[src/rtl/uart_pkt_deframer.sv]
// uart_pkt_deframer: pulls bytes from a UART RX FIFO and reassembles SOF/LEN/payload/CSUM frames.
// Each frame is checked against an XOR checksum. Good payloads are replayed downstream with
// valid/ready handshaking. Bad frames are dropped with an error pulse and an error code.
module uart_pkt_deframer #(
    parameter int unsigned      DBITS          = 8,
    parameter int unsigned      MAX_LEN        = 16,
    parameter logic [DBITS-1:0] SOF            = 8'hA5,
    parameter int unsigned      TIMEOUT_CYCLES = 100000
) (
    input  logic             i_clk,
    input  logic             i_rst,
    input  logic             i_rx_empty,
    input  logic [DBITS-1:0] i_rx_data,
    output logic             o_rd_uart,
    output logic [DBITS-1:0] o_data,
    output logic             o_valid,
    input  logic             i_ready,
    output logic             o_last,
    output logic             o_pkt_ok,
    output logic             o_pkt_err,
    output logic [1:0]       o_err_code,
    output logic             o_busy
);

    localparam int unsigned      IDX_W     = (MAX_LEN > 1) ? $clog2(MAX_LEN) : 1;
    localparam int unsigned      TMO_W     = $clog2(TIMEOUT_CYCLES + 1);
    localparam logic [DBITS-1:0] MAX_LEN_B = DBITS'(MAX_LEN);
    localparam logic [TMO_W-1:0] TMO_LAST  = TMO_W'(TIMEOUT_CYCLES - 1);

    typedef enum logic [2:0] {
        ST_HUNT,
        ST_LEN,
        ST_PAYLOAD,
        ST_CSUM,
        ST_EMIT
    } state_t;

    state_t             state, state_n;
    logic [IDX_W-1:0]   idx, idx_n;
    logic [IDX_W-1:0]   len_m1, len_m1_n;
    logic [DBITS-1:0]   csum, csum_n;
    logic [TMO_W-1:0]   tcnt, tcnt_n;
    logic               pkt_ok, pkt_ok_n;
    logic               pkt_err, pkt_err_n;
    logic [1:0]         err_code, err_code_n;
    logic               rd_en;
    logic               buf_we;
    logic               tmo_hit;
    logic [DBITS-1:0]   buf_mem [MAX_LEN];

    // Pop whenever a byte is available, except while replaying a packet.
    assign rd_en     = ~i_rx_empty & (state != ST_EMIT);
    assign o_rd_uart = rd_en & ~i_rst;

    // The timeout fires on the idle cycle that would bring the counter to TIMEOUT_CYCLES.
    // A byte consumed in that same cycle takes priority.
    assign tmo_hit = ((state == ST_LEN) || (state == ST_PAYLOAD) || (state == ST_CSUM))
                     && !rd_en && (tcnt == TMO_LAST);

    assign o_valid    = (state == ST_EMIT);
    assign o_data     = o_valid ? buf_mem[idx] : '0;
    assign o_last     = o_valid && (idx == len_m1);
    assign o_busy     = (state != ST_HUNT);
    assign o_pkt_ok   = pkt_ok;
    assign o_pkt_err  = pkt_err;
    assign o_err_code = err_code;

    // State and datapath registers.
    always_ff @(posedge i_clk or posedge i_rst) begin
        if (i_rst) begin
            state    <= ST_HUNT;
            idx      <= '0;
            len_m1   <= '0;
            csum     <= '0;
            tcnt     <= '0;
            pkt_ok   <= 1'b0;
            pkt_err  <= 1'b0;
            err_code <= 2'd0;
        end else begin
            state    <= state_n;
            idx      <= idx_n;
            len_m1   <= len_m1_n;
            csum     <= csum_n;
            tcnt     <= tcnt_n;
            pkt_ok   <= pkt_ok_n;
            pkt_err  <= pkt_err_n;
            err_code <= err_code_n;
        end
    end

    // Payload buffer. Its contents do not need a reset.
    always_ff @(posedge i_clk) begin
        if (buf_we) begin
            buf_mem[idx] <= i_rx_data;
        end
    end

    // Next-state logic: frame parsing, checksum, timeout and replay.
    always_comb begin
        state_n    = state;
        idx_n      = idx;
        len_m1_n   = len_m1;
        csum_n     = csum;
        tcnt_n     = '0;
        pkt_ok_n   = 1'b0;
        pkt_err_n  = 1'b0;
        err_code_n = err_code;
        buf_we     = 1'b0;

        if ((state == ST_LEN) || (state == ST_PAYLOAD) || (state == ST_CSUM)) begin
            tcnt_n = rd_en ? '0 : tcnt + TMO_W'(1);
        end

        if (tmo_hit) begin
            state_n    = ST_HUNT;
            idx_n      = '0;
            tcnt_n     = '0;
            pkt_err_n  = 1'b1;
            err_code_n = 2'd3;
        end else begin
            case (state)
                ST_HUNT: begin
                    if (rd_en && (i_rx_data == SOF)) begin
                        state_n = ST_LEN;
                    end
                end
                ST_LEN: begin
                    if (rd_en) begin
                        if ((i_rx_data == '0) || (i_rx_data > MAX_LEN_B)) begin
                            state_n    = ST_HUNT;
                            pkt_err_n  = 1'b1;
                            err_code_n = 2'd1;
                        end else begin
                            state_n  = ST_PAYLOAD;
                            len_m1_n = IDX_W'(i_rx_data - DBITS'(1));
                            csum_n   = i_rx_data;
                            idx_n    = '0;
                        end
                    end
                end
                ST_PAYLOAD: begin
                    if (rd_en) begin
                        buf_we = 1'b1;
                        csum_n = csum ^ i_rx_data;
                        if (idx == len_m1) begin
                            state_n = ST_CSUM;
                            idx_n   = '0;
                        end else begin
                            idx_n = idx + IDX_W'(1);
                        end
                    end
                end
                ST_CSUM: begin
                    if (rd_en) begin
                        if (i_rx_data == csum) begin
                            state_n  = ST_EMIT;
                            pkt_ok_n = 1'b1;
                        end else begin
                            state_n    = ST_HUNT;
                            pkt_err_n  = 1'b1;
                            err_code_n = 2'd2;
                        end
                    end
                end
                ST_EMIT: begin
                    if (i_ready) begin
                        if (idx == len_m1) begin
                            state_n = ST_HUNT;
                            idx_n   = '0;
                        end else begin
                            idx_n = idx + IDX_W'(1);
                        end
                    end
                end
                default: begin
                    state_n = ST_HUNT;
                end
            endcase
        end
    end

endmodule

[config.mk]
export PLATFORM = asap7
export DESIGN_NAME = uart_pkt_deframer
export DESIGN_NICKNAME = d
export VERILOG_FILES = /design/src/rtl/uart_pkt_deframer.sv
export SDC_FILE = /design/constraint.sdc
export NUM_CORES = 1
export LEC_CHECK = 0
export BUFFER_PORTS_ARGS = -buffer_cell BUFx2_ASAP7_75t_R
export CAP_MARGIN = 10
export CELL_PAD_IN_SITES_DETAIL_PLACEMENT = 0
export CELL_PAD_IN_SITES_GLOBAL_PLACEMENT = 1
export CORE_UTILIZATION = 45
export CORNER = WC
export DETAILED_ROUTE_END_ITERATION = 8
export GPL_ROUTABILITY_DRIVEN = 0
export GPL_TIMING_DRIVEN = 0
export PLACE_DENSITY = 0.77
export SETUP_SLACK_MARGIN = 30.0
export SYNTH_ARGS = -nofsm -noshare
export SYNTH_HDL_FRONTEND = slang
export SYNTH_SLANG_ARGS = --single-unit
[constraint.sdc]
# times in ps, capacitances in fF
create_clock -name i_clk -period 590 [get_ports i_clk]
set_input_delay 88.5 -clock i_clk [delete_from_list [all_inputs] [get_ports i_clk]]
set_output_delay 88.5 -clock i_clk [all_outputs]
set_load 2 [all_outputs]
==> results of run 1 <==
final cells by class:
class / instances / area (sq um)
flip-flops and latches: 168 / 52.5
fillers: 1407 / 129
well taps: 122 / 3.56
clock inverters: 11 / 1.46
inverters: 91 / 4.04
repair buffers: 53 / 5.48
multi-input cells: 648 / 62.8
plain buffers: 76 / 8.15
tie cells: 40 / 1.75
clock buffers: 21 / 4.29
state kept, by name, summed over array words and instances, names as in the netlist:
signal / count
o_pkt_ok: 1
o_pkt_err: 1
csum: 8
buf_mem: 128
o_err_code: 2
idx: 4
state: 3
len_m1: 4
tcnt: 17
timing repair:
action / 4_1_cts / 5_1_grt
cloned: 5 / 2
setup buffers: 12 / 4
pin swaps: 5 / 14
endpoints found under the hold margin: 12 / 0
endpoints found under the setup margin: 41 / 30
hold buffers: 2 / 0
gates resized for setup: 95 / 25
through the flow:
| stage | TNS, ps | power [mW] |
|---|---|---|
| floorplan | 0 | 0.871 |
| global placement | 0 | 0.935 |
| detailed placement | 0 | 0.937 |
| CTS | -308 | 1.22 |
| global route | -466 | 1.27 |
| finish | -337 | 1.23 |
kinds of logic (layout without fill, tap and decap cells):
family | after synthesis | count (layout)
buffers and inverters | 167 | 252
xor gates and xnor gates | 20 | 20
DFF | 168 | 168
other | 1 | 40
AOI/OAI and AO/OA | 244 | 244
and+or+nand+nor | 384 | 384
layer usage:
layer,wire [um],up-vias
M7,0,-
M6,0,0
M5,43,0
M4,186,46
M3,1370,399
M2,1240,4899
M1,-,3443
critical path: cells and delay by family, from the launching register on:
kind,cells,cell delay (ps)
buffers and inverters,4,139
DFF,1,88
and+or+nand+nor,3,94
AOI/OAI and AO/OA,2,91
power by group:
group	switching, mW	internal [mW]
sequential	0.0644	0.396
combinational	0.226	0.308
clock	0.108	0.128
total	0.398	0.832
final timing paths:
| path | from | end | slack (ps) | cells after the start |
|---|---|---|---|---|
| worst max-delay path | idx[1] | o_data[3] | -46 | 9 |
| worst min-delay path | i_rst | tcnt[6] | 28 | 4 |
| worst max register to register | state[2] | buf_mem[15][0] | 41 | 9 |
| worst min register to register | o_err_code[1] | o_err_code[1] | 82 | 1 |
| max in group asynchronous | i_rst | len_m1[1] | 413 | 6 |
| min in group i_clk | i_rx_data[7] | buf_mem[10][7] | 37 | 4 |
cell usage in the layout (no fill, tap or decap), types with 9 or more instances in the layout:
| master | count |
|---|---|
| NAND2x1 | 111 |
| DFFHQNx1 | 128 |
| BUFx6f | 16 |
| AND2x2 | 11 |
| OAI21x1 | 9 |
| OR2x2 | 16 |
| AND3x1 | 41 |
| BUFx10 | 20 |
| OR3x1 | 46 |
| AO21x1 | 115 |
| TIEHIx1 | 40 |
| BUFx12f | 12 |
| OA211x2 | 65 |
| BUFx3 | 12 |
| XNOR2x2 | 10 |
| OA21x2 | 43 |
| XOR2x2 | 10 |
| BUFx2 | 80 |
| DFFASRHQNx1 | 40 |
| OR4x1 | 10 |
| NOR2x1 | 122 |
| INVx1 | 87 |
==> flow_summary.yaml, run 1 <==
outcome:
  outcome: "complete, but fails checks"
  failed_checks: "setup timing"
worst_setup_path:
  crit_top_cell: "BUFx6f"
  worstPathMaxFanout: 8
  crit_required_ps: 501
  arrival_ps: 547
  start_kind: "flip-flop"
  path_cells: "BUFx6f -> BUFx12f -> BUFx6f -> NAND2x1 -> OA211x2 -> OR3x1 -> AND3x1 -> OA21x2 -> BUFx3"
  slowest_delay_ps: 88
  worst_path_max_delay_cell: "DFFASRHQNx1"
  critical_path_class: "reg2out"
  endpoint_kind: "output pin"
global_route:
  grt_max_degree: 17
  grt_util_m4_pct: 1.73
  gr-total-overflow: 0
  grt_first_pass_wirelength_um: 4240
  m3_usage_pct: 19.7
  grt_usage_pct: 9.92
  grt_busiest_layer: "M2"
  grt_pass1_vias: 7693
  grt_util_m2_pct: 25.2
timing:
  worst_pin_slew_ps: 135
  layout_worst_path_cycle_share_pct: 108
  finalHoldViolCount: 0
  slew_viol_final: 0
  period_needed_ps: 636
  fmax_mhz: 1570
  fin_ws_ps: -45.6
  slew_headroom_pct: 57.7
  setup_viol: 8
  rsz0062_at_grt: "yes"
  finClkSkew_ps: 9.81
  hold_ws_ps: 27.7
power:
  power_density_nw_per_um2: 8550
  ir_worst_vdd_mv: 3.01
  p_leak_nw: 1670
synthesis:
  synth_area_per_cell_sq_um: 0.126
  synth_top_area_share_pct: 30.0
  synthMostInstantiatedCell: "DFFHQNx1"
  synthSimpleGateAreaFrac_pct: 27.7
  synth_sequential_area_ratio_pct: 42.2
  synth-xor-area-share_pct: 2.58
  ys.flop_type: "DFFHQNx1"
  synth_top_cell_by_area: "DFFHQNx1"
  syn-cell-area_sq_um: 124
  ys_types: 31
  async_flop_share_pct: 23.8
  synth_adder_area_share_pct: 0
  yosysWarningCount: 1
  synthTopCellsByCount: "128 x DFFHQNx1, 127 x NOR2x1, 115 x AO21x1, 113 x NAND2x1, 91 x INVx1"
  netlist_top_cells_area: "DFFHQNx1 30%, DFFASRHQNx1 12%, NOR2x1 8.9%, AO21x1 8.1%, NAND2x1 7.9%"
  ys_seq_elements: 168
  synth_compound_area_share_pct: 19.9
  syn_inst: 984
  synth_comb_area_leader: "simple AND/OR/NAND/NOR gates"
cts:
  ctsHtreeMaxLevel: 4
  insertion_delay_ps: 127
  clk_pin_slew_worst_paths_ps: 29
  cts_buffer_depth: 2
  cts_tree: "built"
  numCtsBuffers: 17
  clock-sinks: 168
  clockRootBuffer: "BUFx4"
cells_and_area:
  drive_above_1_share_pct: 30.0
  nNetsFinal: 1107
  stdcell_area_sq_um: 144
  area_delta_synth_final_pct: 15.7
  antennaDiodeCount: 0
  final_util_pct: 52.8
  final_cells: 1230
route:
  totalWireLength_um: 2840
  wl_per_cell_um: 2.31
  drc: 0
  ant_nets: 0
  drt_first_pass_iters: 4
  avgViaCountPerCell: 7.14
  vias: 8787
  drtIter0Drc: 229
floorplan:
  dieArea_sq_um: 347
  start_util_pct: 45.6
  core_area_sq_um: 273
  die_w_um: 18.6
  num_rows: 61
  ios: 28
  die_h_um: 18.6
flow_run:
  cap_violations: 0
placed_design:
  placed_cells: 1173
  place_hpwl_um: 1980
  portBuffers: 26
  dp_slack_ps: 10.8
  place_area_sq_um: 132
hold_path:
  min_path_type: "in2async"
Note: power is estimated with default switching activity, not from simulation.
==> run 2: changes to the inputs <==
Settings changed: CELL_PAD_IN_SITES_DETAIL_PLACEMENT 0 to 2, CELL_PAD_IN_SITES_GLOBAL_PLACEMENT 1 to 2, CORE_UTILIZATION 45 to 38, PLACE_DENSITY 0.77 to 0.81.
Clock period 590 ps to 550 ps, I/O delays scaled along.
==> run 2 against run 1 <==
  * The run still ends with setup timing unresolved
  * Final cell count rose by 4.2%
  * Setup slack got worse by 38 ps
  * Sequential power rose by 7.6%
  * Flip-flop and latch count did not move
  * Routed wire length rose by 20%
  * Die area rose by 16%
  * Core utilization fell by 6.2 points
  * Register-to-register slack got worse by 51 ps
  * Combinational power rose by 16%
==> flow_summary.yaml, run 2 (synthesis results as in run 1) <==
timing:
  setup-tns-final_ps: -708
  slew_headroom_pct: 58.0
  rsz0062_at_grt: "yes"
  fin_ws_ps: -83.3
  worst_pin_slew_ps: 134
  layout_worst_path_cycle_share_pct: 115
  period_needed_ps: 633
  setup_viol: 12
  slew_viol_final: 0
  finalHoldViolCount: 0
  fmax_mhz: 1580
  finClkSkew_ps: 9.63
route:
  totalWireLength_um: 3400
  drtIter0Drc: 283
  drt_first_pass_iters: 4
  avgViaCountPerCell: 7.21
  m4_length_um: 167
  m3_length_um: 1830
  vias: 9247
  ant_nets: 0
  drc: 0
  drt-m2-wl_um: 1360
  wl_per_cell_um: 2.65
cells_and_area:
  top_register: "buf_mem"
  drive_above_1_share_pct: 33.3
  final_common_cell: "DFFHQNx1"
  regArea_sq_um: 52.5
  largest_reg_flops: 128
  multi_input_area_sq_um: 63.5
  final_cell_mix: "128 x DFFHQNx1, 117 x NOR2x1, 115 x AO21x1"
  reg_top3: "buf_mem (128), tcnt (17), csum (8)"
  final_util_pct: 46.6
  stdcell_area_sq_um: 150
  nNetsFinal: 1150
  antennaDiodeCount: 0
  area_delta_synth_final_pct: 20.3
  final_cells: 1282
  fillers: 2020
worst_setup_path:
  crit_required_ps: 468
  crit_top_cell: "BUFx6f"
  reg2regPathDepth: 10
  arrival_ps: 551
  critPathTopFamily: "flip-flops"
  worst_path_max_delay_cell: "DFFASRHQNx1"
  endpoint_kind: "output pin"
  cp.buffers_inverters: 3
  slowest_delay_ps: 123
  path_cells: "BUFx6f -> BUFx12f -> OA211x2 -> OR3x1 -> AND3x1 -> OA21x2 -> BUFx6f"
  worstPathMaxFanout: 8
  worstSetupPathDepth: 7
  start_kind: "flip-flop"
  critical_path_class: "reg2out"
global_route:
  grt_pass1_vias: 8584
  grt_util_m4_pct: 1.78
  grt_max_degree: 21
  m3_usage_pct: 21.1
  grt_usage_pct: 9.54
  grt_busiest_layer: "M2"
  grt_first_pass_wirelength_um: 4750
  grt_util_m2_pct: 21.4
  gr-total-overflow: 0
outcome:
  failed_checks: "setup timing"
  outcome: "complete, but fails checks"
hold_path:
  min_path_type: "in2async"
cts:
  numCtsBuffers: 17
  cts_buffer_depth: 2
  insertion_delay_ps: 128
  clk_pin_slew_worst_paths_ps: 25
  clockRootBuffer: "BUFx4"
  cts_tree: "built"
  ctsHtreeMaxLevel: 4
  clock-sinks: 168
placed_design:
  place_hpwl_um: 2220
  dp_slack_ps: -33.6
  portBuffers: 26
  place_area_sq_um: 132
  placed_cells: 1183
power:
  ir_worst_vdd_mv: 2.62
  power_density_nw_per_um2: 9130
  p_leak_nw: 1850
floorplan:
  ios: 28
  core_area_sq_um: 321
  dieArea_sq_um: 404
  start_util_pct: 38.7
  die_h_um: 20.1
  die_w_um: 20.1
  num_rows: 66
flow_run:
  cap_violations: 0
[run 2: per-layer routing]
metal | share of wire, % | up-vias
M7 | 0 | -
M6 | 0 | 0
M5 | 1.1 | 0
M4 | 4.9 | 47
M3 | 54 | 274
M2 | 40 | 5398
M1 | - | 3528
[run 2: final timing paths]
| kind | startpoint | endpoint | slack [ps] |
|---|---|---|---|
| worst max-delay path | idx[0] | o_data[7] | -83 |
| worst min-delay path | i_rst | o_err_code[1] | 14 |
| worst max register to register | idx[0] | state[0] | -11 |
| worst min register to register | o_err_code[1] | o_err_code[1] | 83 |
| max in group asynchronous | i_rst | len_m1[1] | 449 |
| min in group i_clk | i_rx_data[7] | buf_mem[10][7] | 32 |
[run 2: power by group]
group	switching [mW]	total, mW	leakage, nW	internal [mW]
Sequential	0.0709	0.496	505	0.425
Combinational	0.262	0.619	1240	0.355
Clock	0.114	0.252	105	0.139
Total	0.447	1.37	1850	0.918
[run 2: final cells by class]
| type | instances | share of cell area, % |
|---|---|---|
| timing repair buffer | 95 | 6.37 |
| tap | 132 | 2.57 |
| multi-input combinational | 648 | 42.4 |
| inverter | 91 | 2.73 |
| clock inverter | 10 | 0.565 |
| timing repair inverter | 1 | 0.0389 |
| clock buffer | 21 | 2.93 |
| sequential | 168 | 35.0 |
| buffer | 76 | 6.21 |
| tie | 40 | 1.17 |
[run 2: timing repair]
item,CTS,global route
gates cloned,1,13
gates resized for setup,86,115
pin swaps,14,32
endpoints found under the setup margin,121,109
setup buffers,24,28
hold endpoints to repair,8,0
hold buffers,2,0
[run 2: per-stage QoR]
stage,hold WS (ps),total power [mW]
after floorplan,78.9,0.934
after global placement,81.7,1.01
after detailed placement,83.8,1.01
after CTS,9.96,1.30
after global routing,6.97,1.41
final,13.9,1.37
[run 2: worst register-to-register path: cells and delay by family (launching register included)]
family / cells / stage delay (ps)
AO/OA/AOI/OAI: 3 / 128
XOR/XNOR: 1 / 39
buffers and inverters: 4 / 147
flip-flops: 1 / 123
AND/OR/NAND/NOR: 2 / 93
==> run 3: changes to the inputs <==
--- a/config.mk
+++ b/config.mk
@@ -11,2 +11,3 @@
 export CELL_PAD_IN_SITES_GLOBAL_PLACEMENT = 2
+export CORE_MARGIN = 1.2
 export CORE_UTILIZATION = 38
==> constraint.sdc (replaced) <==
# times in ps, capacitances in fF
create_clock -name i_clk -period 550 [get_ports i_clk]
set_input_delay 110 -clock i_clk [delete_from_list [all_inputs] [get_ports i_clk]]
set_output_delay 110 -clock i_clk [all_outputs]
set_load 2 [all_outputs]
==> run 3 against run 2 <==
  * The run still ends with setup timing unresolved
  * Core utilization is 1.0 points higher
  * Setup slack worse by 26 ps
  * Via count is 1.4% higher
  * Power is 0.12% higher
  * Final area is 2.2% higher
  * Sequential share of layout area is 0.75 points lower
  * Register-to-register slack better by 28 ps
==> flow_summary.yaml, run 3 (synthesis results as in run 1) <==
cts:
  ctsHtreeMaxLevel: 4
  clockRootBuffer: "BUFx4"
  insertion_delay_ps: 129
  cts_tree: "built"
  cts_buffer_depth: 2
  clock-sinks: 168
  clk_pin_slew_worst_paths_ps: 28
  numCtsBuffers: 17
floorplan:
  num_rows: 66
  ios: 28
  die_h_um: 20.5
  dieArea_sq_um: 420
  die_w_um: 20.5
  core_area_sq_um: 321
  start_util_pct: 38.7
route:
  drtIter0Drc: 200
  ant_nets: 0
  drt_first_pass_iters: 4
  vias: 9380
  drc: 0
  totalWireLength_um: 3530
  avgViaCountPerCell: 7.17
  wl_per_cell_um: 2.70
timing:
  fmax_mhz: 1520
  finalHoldViolCount: 0
  fin_ws_ps: -109
  slew_headroom_pct: 64.8
  setup-tns-final_ps: -876
  hold_ws_ps: 26.5
  layout_worst_path_cycle_share_pct: 120
  slew_viol_final: 0
  period_needed_ps: 659
  finClkSkew_ps: 9.80
  setup_viol: 9
  worst_pin_slew_ps: 113
  rsz0062_at_grt: "yes"
power:
  total_power_mw: 1.37
  power_density_nw_per_um2: 8940
  p_leak_nw: 1930
  ir_worst_vdd_mv: 2.78
placed_design:
  placed_cells: 1183
  dp_slack_ps: -38.3
  portBuffers: 26
  place_hpwl_um: 2240
worst_setup_path:
  worstPathMaxFanout: 5
  start_kind: "flip-flop"
  reg2reg_setup_slack_ps: 17
  endpoint_kind: "output pin"
  crit_required_ps: 440
  critical_path_class: "reg2out"
  arrival_ps: 549
global_route:
  grt_pass1_vias: 8740
  gr-total-overflow: 0
  grt_max_degree: 17
  grt_first_pass_wirelength_um: 5000
  grt_usage_pct: 9.85
cells_and_area:
  top_register: "buf_mem"
  final_common_cell: "DFFHQNx1"
  antennaDiodeCount: 0
  drive_above_1_share_pct: 35.7
  area_delta_synth_final_pct: 23.0
  final_cells: 1308
  nNetsFinal: 1175
  reg_top3: "buf_mem (128), tcnt (17), csum (8)"
  largest_reg_flops: 128
  final_cell_mix: "128 x DFFHQNx1, 115 x NOR2x1, 115 x AO21x1"
hold_path:
  min_path_type: "in2async"
flow_run:
  cap_violations: 0
outcome:
  outcome: "complete, but fails checks"
  failed_checks: "setup timing"
-- run 3: cell types whose count changed in the layout (fill, tap and decap cells not counted), sizes merged --
cell,before,now
BUF,192,219
CKINVDC,0,1
INV,102,100
-- run 3: area by class of cell --
type,instances,area [sq um]
Buffer,76,9.80
Clock buffer,23,4.62
Clock inverter,9,0.948
Fill cell,2018,168
Inverter,91,4.14
Multi-Input combinational cell,648,64.0
Sequential cell,168,52.5
Tap cell,132,3.85
Tie cell,40,1.75
Timing Repair Buffer,120,11.3
Timing Repair inverter,1,0.102
-- run 3: through the flow --
stage                     instance area [sq um]  util, %
after CTS                                   146     45.6
after detailed placement                    132     41.2
after global routing                        153     47.6
final                                       153     47.6
after global placement                      132     41.0
after floorplan                             126        -
-- run 3: worst max-delay path: stages (launching register included) --
cell         delay, ps
DFFASRHQNx1         89
BUFx6f              41
BUFx12f             34
BUFx12f             29
NAND2x1             12
OA211x2             57
OR3x1               51
AND3x1              31
OA21x2              39
BUFx2               34
-- run 3: power breakdown --
group          internal (mW)  switching, mW
clock                  0.143          0.113
combinational          0.349          0.265
sequential             0.425         0.0720
total                  0.917          0.450
-- run 3: worst paths after layout --
check                              start        endpoint  cells past startpoint
max                               idx[1]       o_data[6]                      9
min                                i_rst        o_pkt_ok                      3
max reg2reg                       idx[1]  buf_mem[10][4]                     11
min reg2reg                o_err_code[1]   o_err_code[1]                      1
max in group asynchronous          i_rst         tcnt[6]                      5
min in group i_clk          i_rx_data[7]  buf_mem[10][7]                      4
-- run 3: repair_timing --
item,CTS,global route
hold endpoints to repair,5,0
pin swaps,28,22
setup buffers,32,49
endpoints found under the setup margin,126,131
gates cloned,7,4
gates resized for setup,159,67
hold buffers,1,0
-- run 3: per-layer routing --
metal  up-vias  global-route usage, %  routed length, um
M4          44                   1.75                189
M5           0                   1.74                 49
M7           -                      0                  0
M1        3579                      -                  -
M6           0                      0                  0
M2        5449                   22.2               1390
M3         308                   21.6               1900
